`src/rtl/ps2_kbd_tx.sv`:
```
// Device-side PS/2 keyboard transmitter: sends one scan code as one 11-bit frame,
// or as the break prefix 0xF0 followed by the code for a release request.
module ps2_kbd_tx #(
    parameter int HALF = 2000,
    parameter int GAP  = 4000
) (
    input  logic       clk,
    input  logic       rst,
    input  logic [7:0] code,
    input  logic       isRelease,
    input  logic       send_valid,
    output logic       send_ready,
    output logic       done,
    output logic       ps2_clk,
    output logic       ps2_data
);

    localparam int HW = (HALF > 1) ? $clog2(HALF) : 1;
    localparam int GW = (GAP > 1) ? $clog2(GAP) : 1;

    typedef enum logic [1:0] {S_IDLE, S_FRAME, S_GAP} state_t;

    state_t         state_q, state_n;
    logic [HW-1:0]  half_q, half_n;
    logic [3:0]     bit_q, bit_n;
    logic [GW-1:0]  gap_q, gap_n;
    logic           low_q, low_n;
    logic           pre_q, pre_n;
    logic           clk_q, clk_n;
    logic           data_q, data_n;
    logic           ready_q, ready_n;
    logic           done_q, done_n;
    logic [7:0]     tx_byte_q, tx_byte_n;
    logic [7:0]     code_q, code_n;

    // Bit idx of an 11-bit frame: start, eight data bits LSB first, odd parity, stop.
    function automatic logic frame_bit(input logic [3:0] idx, input logic [7:0] b);
        logic v;
        case (idx)
            4'd0:    v = 1'b0;
            4'd9:    v = ~^b;
            4'd10:   v = 1'b1;
            default: v = b[3'(idx - 4'd1)];
        endcase
        return v;
    endfunction

    always_comb begin
        state_n   = state_q;
        half_n    = half_q;
        bit_n     = bit_q;
        gap_n     = gap_q;
        low_n     = low_q;
        pre_n     = pre_q;
        clk_n     = clk_q;
        data_n    = data_q;
        done_n    = 1'b0;
        tx_byte_n = tx_byte_q;
        code_n    = code_q;

        case (state_q)
            S_IDLE: begin
                if (send_valid && ready_q) begin
                    code_n    = code;
                    tx_byte_n = isRelease ? 8'hF0 : code;
                    pre_n     = isRelease;
                    state_n   = S_FRAME;
                    half_n    = '0;
                    bit_n     = 4'd0;
                    low_n     = 1'b0;
                    clk_n     = 1'b1;
                    data_n    = 1'b0;
                end
            end
            S_FRAME: begin
                if (half_q == HW'(HALF - 1)) begin
                    half_n = '0;
                    if (!low_q) begin
                        low_n = 1'b1;
                        clk_n = 1'b0;
                    end else begin
                        low_n = 1'b0;
                        clk_n = 1'b1;
                        if (bit_q == 4'd10) begin
                            state_n = S_GAP;
                            gap_n   = '0;
                            data_n  = 1'b1;
                        end else begin
                            bit_n  = bit_q + 4'd1;
                            data_n = frame_bit(bit_q + 4'd1, tx_byte_q);
                        end
                    end
                end else begin
                    half_n = half_q + HW'(1);
                end
            end
            S_GAP: begin
                if (gap_q == GW'(GAP - 1)) begin
                    gap_n = '0;
                    // The break prefix has gone out; the real code follows after the idle gap.
                    if (pre_q) begin
                        pre_n     = 1'b0;
                        tx_byte_n = code_q;
                        state_n   = S_FRAME;
                        half_n    = '0;
                        bit_n     = 4'd0;
                        low_n     = 1'b0;
                        data_n    = 1'b0;
                    end else begin
                        state_n = S_IDLE;
                        done_n  = 1'b1;
                    end
                end else begin
                    gap_n = gap_q + GW'(1);
                end
            end
            default: state_n = S_IDLE;
        endcase

        ready_n = (state_n == S_IDLE);
    end

    always_ff @(posedge clk) begin
        if (rst) begin
            state_q <= S_IDLE;
            half_q  <= '0;
            bit_q   <= 4'd0;
            gap_q   <= '0;
            low_q   <= 1'b0;
            pre_q   <= 1'b0;
            clk_q   <= 1'b1;
            data_q  <= 1'b1;
            ready_q <= 1'b1;
            done_q  <= 1'b0;
        end else begin
            state_q <= state_n;
            half_q  <= half_n;
            bit_q   <= bit_n;
            gap_q   <= gap_n;
            low_q   <= low_n;
            pre_q   <= pre_n;
            clk_q   <= clk_n;
            data_q  <= data_n;
            ready_q <= ready_n;
            done_q  <= done_n;
        end
    end

    always_ff @(posedge clk) begin
        tx_byte_q <= tx_byte_n;
        code_q    <= code_n;
    end

    assign send_ready = ready_q;
    assign done       = done_q;
    assign ps2_clk    = clk_q;
    assign ps2_data   = data_q;

endmodule
```
`config.mk`:
```
export PLATFORM = asap7
export DESIGN_NAME = ps2_kbd_tx
export DESIGN_NICKNAME = d
export VERILOG_FILES = /design/src/rtl/ps2_kbd_tx.sv
export SDC_FILE = /design/constraint.sdc
export NUM_CORES = 1
export LEC_CHECK = 0
export BUFFER_PORTS_ARGS = -buffer_cell BUFx4_ASAP7_75t_R
export CAP_MARGIN = 0
export CORE_AREA = 1 1 10.1 10.3
export CORNER = BC
export CTS_BUF_LIST = BUFx4_ASAP7_75t_R BUFx8_ASAP7_75t_R BUFx16f_ASAP7_75t_R
export DETAILED_ROUTE_END_ITERATION = 12
export DIE_AREA = 0 0 11.1 11.3
export PLACE_DENSITY = 0.72
export SLEW_MARGIN = 20
export SYNTH_ARGS = -nofsm -noshare
export SYNTH_HDL_FRONTEND = slang
export SYNTH_SLANG_ARGS = --single-unit
```
`constraint.sdc`:
```
# times in ps, capacitances in fF
create_clock -name clk -period 595 [get_ports clk]
set_input_delay 59.5 -clock clk [delete_from_list [all_inputs] [get_ports clk]]
set_output_delay 59.5 -clock clk [all_outputs]
set_load 0.5 [all_outputs]
```
# Yosys cells after proc, flatten, opt, wreduce, memory -nomap -nowiden
# Index checks and enable logic that the tools add are counted.
[word_totals] ff_bits=51 in_bits=12 out_inout_bits=4 word_cells=102
[op_classes] n_addsub=4 n_lt_le_gt_ge=1 eq_ne=14 n_mux=50 n_bitwise=2 reduce_logical=19
[op_table] operator="12-bit 2-to-1 mux" n=4
[op_table] operator="11-bit 2-to-1 mux" n=4
[op_table] operator="11-bit case mux with 3 select lines" n=1
[op_table] operator="8-bit 2-to-1 mux" n=4
[op_table] operator="4-bit 2-to-1 mux" n=6
[op_table] operator="12-bit case mux with 2 select lines" n=1
[op_table] operator="1-bit 2-to-1 mux" n=16
[op_table] operator="8-bit case mux with 2 select lines" n=1
[op_table] operator="2-bit inequality test (second input constant)" n=7
[op_table] operator="12-bit by 1-bit adder with 12-bit output (second input constant)" n=1
[op_table] operator="12-bit equality test (second input constant)" n=1
[op_table] operator="4-bit equality test (second input constant)" n=3
[op_table] operator="4-bit case mux with 3 select lines" n=1
[op_table] operator="4-bit AND reduction" n=3
[op_table] operator="11-bit by 1-bit adder with 11-bit output (second input constant)" n=1
[op_table] operator="11-bit equality test (second input constant)" n=1
[op_table] operator="2-bit 2-to-1 mux" n=5
[op_table] operator="1-bit case mux with 3 select lines" n=3
[op_table] operator="8-bit XNOR reduction" n=1
[op_table] operator="7-bit AND reduction" n=1
[op_table] operator="2-bit case mux with 3 select lines" n=1
[op_table] operator="3-bit AND reduction" n=2
[op_table] operator="6-bit AND reduction" n=1
[op_table] operator="2-bit nonzero test" n=3
[op_table] operator="other kinds (15)" n=18

# Longest topological paths before layout
[depth] ltp_word=9 mapped_depth=8 ltp_nobuf=6

# Least setup slack after synthesis
# Ideal clock, no wire load.
[synth_timing] kind="register to register" startpoint="register half_q[1]" endpoint="register bit_q[3]" setup_ps=15.1 t_arrival_ps=222.2 t_required_ps=579.9 path_slack_ps=357.7 path_stages_with_launch=7 path_buffers=0 path_cell_list="DFFHQNx1 OR4x1 OR5x1 NAND2x1 AND4x2 AND5x1 OA21x2"
[synth_via] elab_chain_cells=3
[synth_rtl] item="start: declaration" line_no="24" text="logic [HW-1:0] half_q, half_n;"
[synth_rtl] item="start signal: assignment" line_no="137" text="half_q <= half_n;"
[synth_rtl] item="11-bit equality test" line_no="76" text="if (half_q == HW'(HALF - 1)) begin"
[synth_rtl] item="2-bit inequality test (no source line)"
[synth_rtl] item="7-bit AND reduction (no source line)"
[synth_rtl] item="end signal: assignment" line_no="138" text="bit_q <= bit_n;"
[synth_rtl] item="end: declaration" line_no="25" text="logic [3:0] bit_q, bit_n;"
# Every way passes these cells.
# A chain may end at the register's enable or synchronous reset.

# Final worst setup path
[layout_timing] startpoint="register state_q[1]" endpoint="register half_q[6]"
[layout_via] elab_chain_cells=3 word_cells_on_any_way=9 classes_between="5 x eq/ne; 1 x mux; 3 x reduce/logical"
[layout_rtl] item="start: declaration" line_no="23" text="state_t state_q, state_n;"
[layout_rtl] item="start signal: assignment" line_no="136" text="state_q <= state_n;"
[layout_rtl] item="2-bit equality test (tied with other cells)" line_no="61" text="case (state_q)"
[layout_rtl] item="2-bit inequality test (no source line) or 3-bit nonzero test (tied branches)"
[layout_rtl] item="4-bit AND reduction (no source line)"
# Parallel ways exist; a longest one is shown, timed or not.

==> results.yml <==
floorplan:
  die_w_um: 11.10
  rows: 34
  ios: 16
  die-area_um2: 125.4
  core_um2: 83.28
  die_height_um: 11.30
  initial_core_util_pct: 49.12
drt:
  wire_per_inst_um: 1.665
  ant_nets: 0
  dr.pass1.iters: 4
  vias_per_cell: 6.945
  drt_wl_total_um: 671
  drcViolationCount: 0
  drtIter0Drc: 70
  vias: 2799
logic_synthesis:
  yosysSeqAreaShare_pct: 36.35
  syn_inst: 333
  synth_flop_cell: "DFFHQNx1"
  syn_nets: 345
  synth_top_cell_area_share_pct: 36.35
  yosysUniqueCellTypes: 30
  synthTopCellsByArea: "DFFHQNx1 36%, AO21x1 6.8%, OR3x1 4.7%"
  synth-seq-cells: 51
  yosysWarnings: 1
  synth_area_per_cell_um2: 0.1229
  async_flop_share_pct: 0
  synth.cell_area_um2: 40.91
  yosysTopAreaCell: "DFFHQNx1"
timing:
  rsz0062_at_grt: "no"
  relSlewSlack_pct: 68.02
  hold_ws_ps: 32.30
  max_freq_ghz: 3.543
  worst_slew_pin_slew_ps: 102.3
  fin_crit_sh_pct: 47.44
  finClkSkew_ps: 3.132
  slew_viol_final: 0
  fin_setup_tns_ps: 0
  min_period_ps: 282.2
  hold_viol: 0
  setup_viol: 0
  layout_setup_ws_ps: 312.8
finish:
  drive_gt1_share_pct: 24.48
  synthToLayoutAreaGrowth_pct: 6.701
  fin_util_pct: 52.42
  final_area_um2: 43.65
  diodes: 0
  fin_nets: 346
critical_path:
  rr_startpoint: "state_q[1]"
  worstPathArrival_ps: 319
  cp-start-kind: "flop"
  required_ps: 632
  cp_slowest_cell: "DFFHQNx1"
  crit_buf_inv: 1
  crit_type: "flop to flop"
  r2r_cells: 6
  crit_path_end_kind: "flop"
  cp_num_cells: 6
  cp_cell_sequence: "INVx1 -> NAND2x1 -> AOI21x1 -> OR4x1 -> XOR2x2 -> AND2x2"
  max_stage_delay_ps: 57
  cp_max_fo: 18
  crit_start: "state_q[1]"
  cp_top_family: "simple AND/OR/NAND/NOR gates"
global_routing:
  grt.overflow.total: 0
  grt_use_total_pct: 6.956
  first_global_vias: 2661
  grt_pass1_wl_um: 1151
  grt_max_degree: 21
power:
  leakage_nw: 26.79
  intPower_mw: 0.2283
  p_sw_mw: 0.08366
  p_seq_share_pct: 49.6
  clkPwrFrac_pct: 26.4
  p_per_area_mw_per_mm2: 7147
  ir_drop_mv: 1.959
  combinationalPowerShare_pct: 23.9
  sw_frac_of_total_pct: 26.82
hold_path:
  min_from: "code[2]"
  holdCritPathClass: "primary input to flop"
  hold_depth: 2
clocking:
  post_cts_resized: 0
  clk_latency_ps: 44
  hold_buffers: 0
  cts_tree: "done"
  clock-root-buffer: "BUFx4"
  cts_buffers: 5
  clockBufferDepth: 2
  cts_sinks: 51
  htreeDepth: 2
  cts.clk_slew.worst_paths_ps: 22
  cts_setup_buffers: 0
placed_design:
  pre_cts_slack_ps: 314.7
  port_buffers: 15
  placed_cell_area_um2: 42.66
  gp_congestion: 0.5179
  dpl.hpwl_um: 488.7
status:
  outcome: "finished clean"
flow_run:
  drv_cap: 0
[cells by family (layout without fill, tap and decap cells)]
group,count (synthesis),after routing,share of synthesized area (%)
AND/OR/NAND/NOR,122,122,28.01
AO/OA/AOI/OAI,90,90,23.52
buffers and inverters,61,63,8.589
flip-flops,51,51,36.35
XOR/XNOR,9,9,3.528
[synth_stat cells, types with 4 or more instances]
master	count
DFFHQNx1	51
INVx1	40
AO21x1	32
OR3x1	22
AND2x2	17
BUFx2	17
NAND2x1	17
AOI21x1	16
NOR2x1	15
OA211x2	15
OR4x1	15
OAI21x1	14
AND3x1	11
OA21x2	8
AND4x1	6
XNOR2x2	6
OR2x2	5
AND5x1	4
OR5x1	4
[sequential cells by signal, indices dropped and copies added (netlist names)]
| signal | flops |
|---|---|
| bit_q | 4 |
| pre_q | 1 |
| half_q | 11 |
| ps2_clk | 1 |
| send_ready | 1 |
| done | 1 |
| state_q | 2 |
| low_q | 1 |
| code_q | 8 |
| ps2_data | 1 |
| gap_q | 12 |
| tx_byte_q | 8 |
[cell type report]
cell class	count	area, um2
sequential	51	14.87
timing repair buffer	15	1.531
clock inverter	1	0.05832
multi-input combinational	221	22.53
clock buffer	7	0.9331
fill	444	39.63
tap	68	1.983
inverter	40	1.750
[cell usage in the layout (no fill, tap or decap)]
cell type,count
AND4x2,1
AOI22x1,1
OR2x2,5
AO32x1,2
XNOR2x2,6
OR4x1,15
AND3x1,11
OA211x2,15
AND5x1,4
XOR2x2,3
AOI211x1,1
NOR3x1,1
AO21x1,32
AND2x2,17
AND4x1,6
AOI221x1,1
OA21x2,8
OR3x2,2
INVx2,1
AOI21x1,16
OAI21x1,14
BUFx16f,1
DFFHQNx1,51
OR5x1,4
BUFx4,21
NOR2x1,15
NAND2x1,17
AND2x4,2
INVx1,40
OR3x1,22
[through the flow]
stage | cells | power (mW)
2_1_floorplan | 333 | 0.2266
3_3_place_gp | 395 | 0.2335
3_5_place_dp | 395 | 0.2344
4_1_cts | 403 | 0.3132
5_1_grt | 403 | 0.3207
6_report | 403 | 0.3120
[routing by layer]
layer / track usage (%) / vias up / wire [um]
M7: 0 / - / 0
M6: 0 / 0 / 0
M5: 1.911 / 0 / 15
M4: 1.937 / 15 / 52
M3: 14.14 / 114 / 325
M2: 15.79 / 1514 / 277
M1: - / 1156 / -
[power by group through the flow]
stage	Sequential, mW	Clock [mW]	Combinational, mW
after floorplan	0.158	0	0.0689
after global placement	0.160	0	0.0737
after detailed placement	0.160	0	0.0744
after CTS	0.155	0.0837	0.0747
after global routing	0.156	0.0872	0.0779
final	0.155	0.0825	0.0747
[final timing paths]
kind | end | slack [ps]
max | half_q[6] | 313
min | code_q[2] | 32
max reg2reg | half_q[6] | 313
min reg2reg | tx_byte_q[1] | 40
Power figures use the tool's default switching activity.
